===== config.mk =====
export PLATFORM = ihp-sg13g2
export DESIGN_NAME = ram_access_ctrl
export DESIGN_NICKNAME = d
export VERILOG_FILES = /design/src/rtl/ram_access_ctrl.sv
export SDC_FILE = /design/constraint.sdc
export NUM_CORES = 1
export LEC_CHECK = 0
export BUFFER_PORTS_ARGS = -buffer_cell sg13g2_buf_2
export CAP_MARGIN = 40
export CORE_MARGIN = 20
export CORE_UTILIZATION = 40
export CTS_BUF_LIST = sg13g2_buf_2 sg13g2_buf_4 sg13g2_buf_8
export DETAILED_ROUTE_END_ITERATION = 10
export GPL_ROUTABILITY_DRIVEN = 0
export HOLD_SLACK_MARGIN = 0.1
export PLACE_DENSITY = 0.73
export SYNTH_ARGS = -nofsm -noshare
export SYNTH_HDL_FRONTEND = slang
export SYNTH_SLANG_ARGS = --single-unit

===== constraint.sdc =====
create_clock -name clk -period 2 [get_ports clk]
set_input_delay 0.4 -clock clk [delete_from_list [all_inputs] [get_ports clk]]
set_output_delay 0.4 -clock clk [all_outputs]
set_load 0.005 [all_outputs]

===== src/rtl/ram_access_ctrl.sv =====
// ram_access_ctrl: sequencing controller for a small 8x8 SRAM macro.
// Accepts one read or write at a time and steps the array through
// precharge, word-line pulse, optional sense and a one-cycle response.
// All outputs are flops loaded from the next-state decode, so they are
// a clean Moore function of the registered state.
//
// Optional build macro: RAM_PRECHARGE_STRETCH_EN
//   defined   -> precharge phase lasts 2 cycles (all latencies +1)
//   undefined -> precharge phase lasts 1 cycle
//
// state   | meaning
// --------+-----------------------------------------------------------
// S_IDLE  | ready for a request, bitlines held in precharge
// S_PRE   | request latched, bitlines still precharging, address shown
// S_WL    | decoder enabled, word line pulsed for WL_CYCLES cycles
// S_SENSE | read only: sense amps enabled, data captured on exit
// S_RESP  | one-cycle completion pulse on rsp_valid

module ram_access_ctrl #(
    parameter int WL_CYCLES = 1
) (
    input  logic       clk,
    input  logic       rst_n,
    input  logic       req_valid,
    output logic       req_ready,
    input  logic       req_we,
    input  logic [2:0] req_addr,
    input  logic [7:0] req_wdata,
    output logic       rsp_valid,
    output logic [7:0] rsp_rdata,
    output logic [2:0] dec_a,
    output logic       dec_en,
    output logic       wwl_en,
    output logic       rwl_en,
    output logic       pre_n,
    output logic       sae,
    output logic [7:0] wbl,
    input  logic [7:0] sa_out
);

    // Out-of-range pulse widths are clamped rather than rejected.
    localparam int W_EFF = (WL_CYCLES < 1) ? 1 : ((WL_CYCLES > 4) ? 4 : WL_CYCLES);

`ifdef RAM_PRECHARGE_STRETCH_EN
    localparam int PRE_CYCLES = 2;
`else
    localparam int PRE_CYCLES = 1;
`endif

    // Phase timer is a down-counter; it is loaded with (length - 1) on
    // phase entry and the phase ends when it reaches zero.
    localparam logic [1:0] PRE_LOAD = 2'(PRE_CYCLES - 1);
    localparam logic [1:0] WL_LOAD  = 2'(W_EFF - 1);

    typedef enum logic [2:0] {
        S_IDLE  = 3'd0,
        S_PRE   = 3'd1,
        S_WL    = 3'd2,
        S_SENSE = 3'd3,
        S_RESP  = 3'd4
    } state_t;

    state_t     state_q, state_d;
    logic [1:0] cnt_q, cnt_d;
    logic [2:0] addr_q, addr_d;
    logic       we_q, we_d;
    logic [7:0] wdata_q, wdata_d;
    logic [7:0] rdata_q, rdata_d;

    logic       req_ready_q, req_ready_d;
    logic       rsp_valid_q, rsp_valid_d;
    logic [2:0] dec_a_q, dec_a_d;
    logic       dec_en_q, dec_en_d;
    logic       wwl_en_q, wwl_en_d;
    logic       rwl_en_q, rwl_en_d;
    logic       pre_n_q, pre_n_d;
    logic       sae_q, sae_d;
    logic [7:0] wbl_q, wbl_d;

    // Next state, phase timer, request latch and read-data capture.
    always_comb begin
        state_d = state_q;
        cnt_d   = cnt_q;
        addr_d  = addr_q;
        we_d    = we_q;
        wdata_d = wdata_q;
        rdata_d = rdata_q;
        case (state_q)
            S_IDLE: begin
                if (req_valid) begin
                    state_d = S_PRE;
                    cnt_d   = PRE_LOAD;
                    addr_d  = req_addr;
                    we_d    = req_we;
                    wdata_d = req_wdata;
                end
            end
            S_PRE: begin
                if (cnt_q == 2'd0) begin
                    state_d = S_WL;
                    cnt_d   = WL_LOAD;
                end else begin
                    cnt_d = cnt_q - 2'd1;
                end
            end
            S_WL: begin
                if (cnt_q == 2'd0) begin
                    state_d = we_q ? S_RESP : S_SENSE;
                end else begin
                    cnt_d = cnt_q - 2'd1;
                end
            end
            S_SENSE: begin
                state_d = S_RESP;
                rdata_d = sa_out;
            end
            S_RESP: begin
                state_d = S_IDLE;
            end
            default: begin
                state_d = S_IDLE;
            end
        endcase
    end

    // Output values for the upcoming state, registered alongside it.
    always_comb begin
        req_ready_d = (state_d == S_IDLE);
        pre_n_d     = !((state_d == S_IDLE) || (state_d == S_PRE));
        dec_en_d    = (state_d == S_WL);
        wwl_en_d    = dec_en_d && we_d;
        rwl_en_d    = dec_en_d && !we_d;
        dec_a_d     = (state_d == S_IDLE) ? 3'd0 : addr_d;
        wbl_d       = (dec_en_d && we_d) ? wdata_d : 8'd0;
        sae_d       = (state_d == S_SENSE);
        rsp_valid_d = (state_d == S_RESP);
    end

    // FSM state, datapath latches and registered outputs.
    always_ff @(posedge clk or negedge rst_n) begin
        if (!rst_n) begin
            state_q     <= S_IDLE;
            cnt_q       <= 2'd0;
            addr_q      <= 3'd0;
            we_q        <= 1'b0;
            wdata_q     <= 8'd0;
            rdata_q     <= 8'd0;
            req_ready_q <= 1'b1;
            rsp_valid_q <= 1'b0;
            dec_a_q     <= 3'd0;
            dec_en_q    <= 1'b0;
            wwl_en_q    <= 1'b0;
            rwl_en_q    <= 1'b0;
            pre_n_q     <= 1'b0;
            sae_q       <= 1'b0;
            wbl_q       <= 8'd0;
        end else begin
            state_q     <= state_d;
            cnt_q       <= cnt_d;
            addr_q      <= addr_d;
            we_q        <= we_d;
            wdata_q     <= wdata_d;
            rdata_q     <= rdata_d;
            req_ready_q <= req_ready_d;
            rsp_valid_q <= rsp_valid_d;
            dec_a_q     <= dec_a_d;
            dec_en_q    <= dec_en_d;
            wwl_en_q    <= wwl_en_d;
            rwl_en_q    <= rwl_en_d;
            pre_n_q     <= pre_n_d;
            sae_q       <= sae_d;
            wbl_q       <= wbl_d;
        end
    end

    assign req_ready = req_ready_q;
    assign rsp_valid = rsp_valid_q;
    assign rsp_rdata = rdata_q;
    assign dec_a     = dec_a_q;
    assign dec_en    = dec_en_q;
    assign wwl_en    = wwl_en_q;
    assign rwl_en    = rwl_en_q;
    assign pre_n     = pre_n_q;
    assign sae       = sae_q;
    assign wbl       = wbl_q;

endmodule

==> results_dict.tcl, run 1 <==
set metrics [dict create \
    grt_overflow_total 0 \
    grt_pass1_vias 1479 \
    max_freq_mhz 804.4 \
    antenna_left 0 \
    area_growth_pct 15.76 \
    grt_util_all_layers 0.05290 \
    switchingPower_w 0.0006792 \
    cts_made_buffers 9 \
    fp.coreArea_sq_um 8012 \
    rr_startpoint "rsp_valid$_DFF_PN0_" \
    final-hold-violation-count 0 \
    start_util 0.4269 \
    critPathLaunchType "flip-flop" \
    max_slew.worst_pin.slew_ns 0.4496 \
    place_inst 212 \
    ys_ff_latch 42 \
    synth_area_leaders "dfrbpq_1, mux2_1, o21ai_1, a221oi_1, buf_8" \
    final_cell_mix "buf_2, dfrbpq_1, mux2_1" \
    slew_violations 0 \
    avgSynthCellArea_sq_um 21.51 \
    drc_errors 0 \
    grt_first_pass_wirelength_microns 10030 \
    clkSlewWorstSetupHoldPaths_ns 0.04 \
    synth.top_cell.area_share 0.6016 \
    synth_area_leader_cell "dfrbpq_1" \
    hold_buffers 0 \
    rows 23 \
    post-dp-hpwl_microns 5082 \
    routed_via_density 6.370 \
    syn_inst 159 \
    grt_max_degree 9 \
    io_pins 49 \
    path_class "reg -> reg" \
    hp-start "addr_q[1]$_DFF_PN0_" \
    cts_resized 0 \
    period_minus_slack_ns 1.243 \
    worstSetupStartpoint "rsp_valid$_DFF_PN0_" \
    fillers 462 \
    diodes 0 \
    p_comb_frac 0.274 \
    port_buffers 48 \
    rsz0062_at_grt "false" \
    syn-num-nets 182 \
    synth_warnings 1 \
    synth_flop_cell "dfrbpq_1" \
    final_common_cell "buf_2" \
    fin_util 0.4941 \
    clockBufferDepth 2 \
    num-nets-final 246 \
    end_kind "flip-flop" \
    drv_fanout 0 \
    dr.pass1.iters 4 \
    skew_ns 0.002630 \
    die_w_microns 132.5 \
    hold_path.class "reg -> reg" \
    dieArea_sq_um 17550 \
    drt_iter0_drc 60 \
    setup_viol 0 \
    cts_setup_buffers 0 \
    fin_cells 227 \
    synth_cell_types 26 \
    multiInputGateArea_sq_um 1156 \
    htree_levels 3 \
    post-route-period-util 0.6216 \
    clock-sinks 42 \
    wl_per_cell_microns 28.53 \
    fin_setup_tns_ns 0 \
    status "finished clean" \
    relSlewSlack 0.8207 \
    leakage_nw 275.4 \
    synth_area_sq_um 3420 \
    arrival_ns 1.33 \
    pwr-share-seq 0.596 \
    drive_gt1_frac 0.2819 \
    die_h_microns 132.5 \
    clk_latency_ns 0.23 \
    switching_share 0.2419 \
    num_tap_cells 0 \
    clkPwrFrac 0.130 \
    maxCapViolations 0 \
    powerDensity_nw_per_um2 709.2 \
    routed_wl_microns 6477 \
    required_ns 2.09 \
    antenna_found_initial 0 \
    cts_root_buf "buf_4" \
    tritoncts "done" \
    path_max_fanout 8 \
    seq_area_sq_um 2058 \
    p_int_w 0.002128 \
    synth-seq-area-share 0.6016 \
    worst_ir_drop_vdd_mv 4.405 \
    vias 1446 \
]
metal layers:
metal   track usage  vias up  wire, microns  part of all wire
Metal1            -      741              -                 -
Metal2       0.1270      670           3217              0.50
Metal3      0.08911       35           3134              0.48
Metal4            0        0            126             0.019
Metal5            0        -              0                 0
worst paths after layout:
kind                                         to  slack (ns)  depth (start not counted)
min                         addr_q[1]$_DFF_PN0_        0.31                          2
max in group asynchronous  cnt_q[1]$_DFFE_PN0P_        1.12                          3
min in group asynchronous   addr_q[2]$_DFF_PN0_        0.41                          1
max                            wbl[0]$_DFF_PN0_        0.76                          5
max reg2reg                    wbl[0]$_DFF_PN0_        0.76                          5
min reg2reg                 addr_q[1]$_DFF_PN0_        0.31                          2
through the flow:
step	total power (W)	instance area (sq um)	setup slack, ns	hold WS, ns
after floorplan	0.002246	3420	0.9929	0.2793
after global placement	0.002435	3796	0.7584	0.2908
after detailed placement	0.002452	3796	0.7129	0.2957
after CTS	0.002823	3959	0.7673	0.3099
after global routing	0.002946	3959	0.6461	0.3254
final	0.002808	3959	0.7568	0.3118
sequential cells by signal, summed over array words and instances (netlist names), 2 cells and up:
name	cells
wdata_q	8
state_q	2
wbl	8
addr_q	3
rsp_rdata	8
cnt_q	2
dec_a	3
layout make-up:
type	instances	share of cell area
timing repair buffer	65	0.1416
multi-input combinational	101	0.2919
clock buffer	9	0.03300
inverter	4	0.005500
clock inverter	6	0.008249
sequential	42	0.5197
logic make-up after synthesis:
kind of cell,count (synthesis),synth area share
multiplexers,17,0.09019
buffers and inverters,16,0.06048
AO/OA/AOI/OAI,37,0.1162
flip-flops,42,0.6016
AND/OR/NAND/NOR,47,0.1316
power groups by stage:
stage | Clock, W | Sequential, W | Combinational, W
after floorplan | 0 | 0.00167 | 0.000578
after global placement | 0 | 0.00168 | 0.000755
after detailed placement | 0 | 0.00169 | 0.000767
after CTS | 0.000375 | 0.00167 | 0.000776
after global routing | 0.000403 | 0.00169 | 0.000852
final | 0.000365 | 0.00167 | 0.000770
cell usage after synthesis, types with 4 or more instances:
master and count:
nand4_1 8, o21ai_1 15, buf_1 4, inv_1 4
nand2_1 5, a21oi_1 9, buf_8 5, dfrbpq_1 42
nand3_1 5, and2_1 9, mux2_1 17, a221oi_1 9
critical path: stages (launching register included):
cell,delay [ns]
dfrbpq_1,0.23
buf_1,0.19
or2_1,0.22
buf_1,0.20
o21ai_1,0.09
a221oi_1,0.15
Power figures use the tool's default switching activity.
==> inputs of run 2 (changes only) <==
--- a/config.mk
+++ b/config.mk
@@ -5,6 +5,7 @@
 export SDC_FILE = /design/constraint.sdc
 export NUM_CORES = 1
 export LEC_CHECK = 0
+export ABC_AREA = 1
 export BUFFER_PORTS_ARGS = -buffer_cell sg13g2_buf_2
 export CAP_MARGIN = 40
 export CORE_MARGIN = 20
@@ -13,7 +14,7 @@
 export DETAILED_ROUTE_END_ITERATION = 10
 export GPL_ROUTABILITY_DRIVEN = 0
 export HOLD_SLACK_MARGIN = 0.1
-export PLACE_DENSITY = 0.73
+export PLACE_DENSITY = 0.75
 export SYNTH_ARGS = -nofsm -noshare
 export SYNTH_HDL_FRONTEND = slang
 export SYNTH_SLANG_ARGS = --single-unit
==> constraint.sdc (replaced) <==
create_clock -name clk -period 1.24 [get_ports clk]
set_input_delay 0.248 -clock clk [delete_from_list [all_inputs] [get_ports clk]]
set_output_delay 0.248 -clock clk [all_outputs]
set_load 0.005 [all_outputs]
==> run 2 against run 1 <==
Clock skew grew 0.0012 ns. Total power is 52% higher. Clock-buffer cell count unchanged. Non-clock buffer count fell by 6. Critical endpoint is now wbl[6]$_DFF_PN0_.
==> results_dict.tcl, run 2 <==
set metrics [dict create \
    status "finished clean" \
    yosysMostFrequentCell "dfrbpq_1" \
    required_ns 1.33 \
    cts_made_buffers 9 \
    fin_setup_tns_ns 0 \
    synth_area_sq_um 3003 \
    avgSynthCellArea_sq_um 20.29 \
    final_common_cell "buf_2" \
    leakage_nw 241.5 \
    wl_per_cell_microns 21.62 \
    htree_levels 3 \
    clock-sinks 42 \
    grt_util_all_layers 0.04285 \
    syn-num-nets 171 \
    synth_flop_cell "dfrbpq_1" \
    rr_startpoint "rsp_valid$_DFF_PN0_" \
    tritoncts "done" \
    path_max_fanout 8 \
    synthXorXnorAreaFrac 0 \
    start_util 0.4179 \
    synth_compound_gate_area_share 0.04713 \
    worst_ir_drop_vdd_mv 6.335 \
    die_h_microns 126.6 \
    fp.coreArea_sq_um 7185 \
    clk_latency_ns 0.22 \
    synth_warnings 1 \
    setup_viol 0 \
    path_class "reg -> reg" \
    arrival_ns 1.19 \
    cts_root_buf "buf_4" \
    r2r_cells 5 \
    cts_resized 0 \
    clkSlewWorstSetupHoldPaths_ns 0.04 \
    diodes 0 \
    min_delay_path_depth 3 \
    max_freq_mhz 908.1 \
    period_minus_slack_ns 1.101 \
    place_inst 204 \
    fin_cells 219 \
    end_kind "flip-flop" \
    vias 1101 \
    powerDensity_nw_per_um2 1179 \
    skew_ns 0.003823 \
    num_tap_cells 0 \
    routed_wl_microns 4735 \
    drive_gt1_frac 0.2877 \
    io_pins 49 \
    dieArea_sq_um 16040 \
    syn_inst 148 \
    antenna_found_initial 0 \
    rows 22 \
    clockBufferDepth 2 \
    routed_via_density 5.027 \
    synth_comb_area_leader "simple AND/OR/NAND/NOR gates" \
    synthMuxAreaShare 0.04834 \
    synth.top_cell.area_share 0.6852 \
    synth_area_leaders "dfrbpq_1, nand2_1, mux2_1, inv_1, o21ai_1" \
    synthSimpleGateAreaFrac 0.1517 \
    antenna_left 0 \
    maxCapViolations 0 \
    drc_errors 0 \
    grt_use_metal4 0 \
    synth_common_cells "dfrbpq_1, inv_1, nand2_1, o21ai_1, nor2b_1" \
    slew_violations 0 \
    relSlewSlack 0.9128 \
    grt_pass1_vias 1184 \
    max_slew.worst_pin.slew_ns 0.2187 \
    rsz0062_at_grt "false" \
    use_metal3 0.07002 \
    r2r-end "wbl[6]$_DFF_PN0_" \
    die_w_microns 126.6 \
    holdPathEnd "addr_q[1]$_DFF_PN0_" \
    final_cell_mix "buf_2, dfrbpq_1, inv_1" \
    reg2reg_setup_slack_ns 0.14 \
    synth_cell_types 18 \
    port_buffers 48 \
    grt_first_pass_wirelength_microns 7286 \
    post-dp-hpwl_microns 3913 \
    final-hold-violation-count 0 \
    hold_buffers 0 \
    cts_setup_buffers 0 \
    drt_iter0_drc 36 \
    synth-seq-area-share 0.6852 \
    drv_fanout 0 \
    grt_max_degree 9 \
    area_growth_pct 20.54 \
    synth_area_leader_cell "dfrbpq_1" \
    dr.pass1.iters 4 \
    grt_overflow_total 0 \
    hold_path.class "in -> reg" \
    metal2_usage 0.1058 \
    ys_ff_latch 42 \
    num-nets-final 238 \
    post-route-period-util 0.8881 \
    hp-start "req_addr[1]" \
    grt_busiest_layer "Metal2" \
    critPathLaunchType "flip-flop" \
]
## run 2: cell types whose count changed after synthesis, moves of 4 or more
| cell | previous run | this run |
|---|---|---|
| mux2_1 | 17 | 8 |
| nand2_1 | 5 | 24 |
| buf_1 | 4 | 0 |
| inv_1 | 4 | 26 |
| a21oi_1 | 9 | 1 |
| a221oi_1 | 9 | 0 |
| and2_1 | 9 | 0 |
| nand4_1 | 8 | 0 |
| nor2b_1 | 2 | 12 |
## run 2: kinds of logic (layout without fill, tap and decap cells)
group / after synthesis / in the layout
flops: 42 / 42
mux: 8 / 8
buf+inv: 29 / 100
simple gates: 54 / 54
compound gates: 15 / 15
## run 2: worst max-delay path: stages, from the launching register on
cell and delay, ns:
dfrbpq_1 0.24, nor2_2 0.09, nand3_1 0.21, buf_1 0.20, o21ai_1 0.13, nor2b_1 0.12
## run 2: per-stage QoR
step | setup WS [ns] | util | hold slack, ns | instance area [sq um] | total power [W]
finish | 0.1388 | 0.5038 | 0.2183 | 3620 | 0.004267
global route | 0.03976 | 0.5038 | 0.2025 | 3620 | 0.004508
CTS | 0.1159 | 0.5038 | 0.2082 | 3620 | 0.004323
detailed placement | 0.1310 | 0.4811 | 0.2700 | 3456 | 0.003757
global placement | 0.1365 | 0.4811 | 0.2664 | 3456 | 0.003730
floorplan | 0.3958 | - | 0.2546 | 3003 | 0.003357
## run 2: layout make-up
| class | instances | area [sq um] |
|---|---|---|
| clock inverter | 6 | 32.66 |
| inverter | 26 | 141.5 |
| multi-input combinational | 77 | 742.1 |
| timing repair buffer | 59 | 515.3 |
| fill | 413 | 3565 |
| clock buffer | 9 | 130.6 |
| sequential | 42 | 2058 |
## run 2: metal layers
layer	vias up	wire, microns
Metal1	633	-
Metal2	460	2470
Metal3	8	2240
Metal4	0	24
Metal5	-	0
## run 2: worst max-delay path by stage
stage,startpoint,endpoint,slack [ns],depth (start not counted)
detailed placement,req_valid,wbl[1]$_DFF_PN0_,0.13,5
finish,rsp_valid$_DFF_PN0_,wbl[6]$_DFF_PN0_,0.14,5
global placement,req_valid,wbl[6]$_DFF_PN0_,0.14,5
CTS,rsp_valid$_DFF_PN0_,wbl[1]$_DFF_PN0_,0.12,5
global route,rsp_valid$_DFF_PN0_,wbl[6]$_DFF_PN0_,0.04,5
floorplan,rsp_valid$_DFF_PN0_,wbl[0]$_DFF_PN0_,0.40,6
## run 2: power by group
group	internal [W]	total (W)	switching, W
clock	0.000281	0.000559	0.000278
combinational	0.000506	0.000995	0.000489
sequential	0.00259	0.00271	0.000127
==> inputs of run 3 (changes only) <==
--- a/config.mk
+++ b/config.mk
@@ -10,11 +10,11 @@
 export CAP_MARGIN = 40
 export CORE_MARGIN = 20
 export CORE_UTILIZATION = 40
-export CTS_BUF_LIST = sg13g2_buf_2 sg13g2_buf_4 sg13g2_buf_8
+export CTS_BUF_LIST = sg13g2_buf_8 sg13g2_buf_16
 export DETAILED_ROUTE_END_ITERATION = 10
 export GPL_ROUTABILITY_DRIVEN = 0
 export HOLD_SLACK_MARGIN = 0.1
-export PLACE_DENSITY = 0.75
+export PLACE_DENSITY = 0.78
 export SYNTH_ARGS = -nofsm -noshare
 export SYNTH_HDL_FRONTEND = slang
 export SYNTH_SLANG_ARGS = --single-unit
==> constraint.sdc (replaced) <==
create_clock -name clk -period 1.01 [get_ports clk]
set_input_delay 0.202 -clock clk [delete_from_list [all_inputs] [get_ports clk]]
set_output_delay 0.202 -clock clk [all_outputs]
set_load 0.005 [all_outputs]
==> run 3 against run 2 <==
Clock skew increased by 0.0014 ns. Final area is 5.8% higher. Via count increased by 4.6%. Clock power rose by 93%. Sequential power grew 24%. Largest power group unchanged. Highest routed layer unchanged.
==> results_dict.tcl, run 3 (synthesized netlist as in run 2, its figures left out) <==
set metrics [dict create \
    dieArea_sq_um 16040 \
    tritoncts "done" \
    grt_max_degree 9 \
    rows 22 \
    drv_fanout 0 \
    holdPathEnd "addr_q[0]$_DFF_PN0_" \
    clock-sinks 42 \
    grt_pass1_vias 1201 \
    final_common_cell "buf_2" \
    reg2reg_setup_slack_ns 0.04 \
    final_cell_mix "buf_2, dfrbpq_1, inv_1" \
    hold_slack_ns 0.2199 \
    period_minus_slack_ns 0.9651 \
    hp-start "req_addr[0]" \
    num-nets-final 249 \
    diodes 0 \
    end_kind "flip-flop" \
    post-route-period-util 0.9555 \
    grt_overflow_total 0 \
    grt_first_pass_wirelength_microns 7444 \
    leakage_nw 232.4 \
    hold_buffers 0 \
    worst_ir_drop_vdd_mv 14.93 \
    die_w_microns 126.6 \
    rr_startpoint "state_q[0]$_DFF_PN0_" \
    slew_violations 0 \
    seq_area_sq_um 2061 \
    cts_root_buf "buf_8" \
    min_delay_path_depth 3 \
    status "finished clean" \
    clkSlewWorstSetupHoldPaths_ns 0.03 \
    required_ns 1.06 \
    maxCapViolations 0 \
    powerDensity_nw_per_um2 1508 \
    vias 1152 \
    area_growth_pct 27.55 \
    critPathLaunchType "flip-flop" \
    post-dp-hpwl_microns 3934 \
    relSlewSlack 0.9152 \
    r2r-end "wbl[5]$_DFF_PN0_" \
    skew_ns 0.005210 \
    p_total_w 0.005776 \
    path_class "reg -> reg" \
    htree_levels 3 \
    port_buffers 48 \
    fp.coreArea_sq_um 7185 \
    routed_wl_microns 4926 \
    io_pins 49 \
    r2r_cells 6 \
    dr.pass1.iters 5 \
    num_tap_cells 0 \
    arrival_ns 1.02 \
    setup_viol 0 \
    max_slew.worst_pin.slew_ns 0.2127 \
    fillers 408 \
    antenna_left 0 \
    hold_path.class "in -> reg" \
    max_freq_mhz 1036 \
    multiInputGateArea_sq_um 749.3 \
    cts_made_buffers 9 \
    clockBufferDepth 2 \
    die_h_microns 126.6 \
    start_util 0.4179 \
    final-hold-violation-count 0 \
    antenna_found_initial 0 \
    clk_latency_ns 0.17 \
    wl_per_cell_microns 21.42 \
    grt_util_all_layers 0.04368 \
    drive_gt1_frac 0.3217 \
    path_max_fanout 8 \
    drc_errors 0 \
    drt_iter0_drc 50 \
    routed_via_density 5.009 \
]
==> run 3: area by class of cell <==
cell class	count	area share
inverters	26	0.03695
flip-flops and latches	42	0.5381
clock buffers	9	0.05542
multi-input cells	77	0.1956
clock inverters	6	0.008527
repair buffers	70	0.1653
==> run 3: power by group <==
group	internal [W]	total, W	switching, W
clock	0.000671	0.00108	0.000409
sequential	0.00319	0.00335	0.000156
combinational	0.000718	0.00135	0.000632
total	0.00458	0.00578	0.00120
==> run 3: through the flow <==
| stage | utilization | setup slack [ns] | instance area, sq um | std cells | TNS (ns) |
|---|---|---|---|---|---|
| after floorplan | - | 0.1658 | 3003 | 148 | 0 |
| after global placement | 0.4907 | 0.06571 | 3525 | 209 | 0 |
| after detailed placement | 0.4907 | 0.02095 | 3525 | 209 | 0 |
| after CTS | 0.5247 | 0.01434 | 3770 | 224 | 0 |
| after global routing | 0.5331 | -0.01663 | 3830 | 230 | -0.03148 |
| final | 0.5331 | 0.04494 | 3830 | 230 | 0 |
==> run 3: worst max-delay path, cell delays in order (launching register included) <==
cell      delay [ns]
dfrbpq_1        0.20
inv_1           0.06
nand3_1         0.12
buf_8           0.11
buf_1           0.09
o21ai_1         0.14
nor2b_1         0.12
==> run 3: how the worst max path moves through the flow <==
stage / endpoint / slack, ns / depth (start not counted) / from
CTS: wbl[2]$_DFF_PN0_ / 0.01 / 6 / rsp_valid$_DFF_PN0_
finish: wbl[5]$_DFF_PN0_ / 0.04 / 6 / state_q[0]$_DFF_PN0_
detailed placement: wbl[2]$_DFF_PN0_ / 0.02 / 6 / rsp_valid$_DFF_PN0_
global route: wbl[5]$_DFF_PN0_ / -0.02 / 6 / rsp_valid$_DFF_PN0_
global placement: dec_a[1]$_DFF_PN0_ / 0.07 / 6 / rsp_valid$_DFF_PN0_
floorplan: wbl[0]$_DFF_PN0_ / 0.17 / 6 / rsp_valid$_DFF_PN0_
==> run 3: routing by layer <==
layer	wire [microns]	vias up	track usage
Metal1	-	653	-
Metal2	2571	487	0.1049
Metal3	2304	12	0.07360
Metal4	50	0	0
Metal5	0	-	0
==> run 3: what timing repair did <==
item | CTS | global route
setup buffers | 0 | 6
hold endpoints to repair | 0 | 0
resized for setup | 0 | 5
endpoints found under the setup margin | 0 | 11
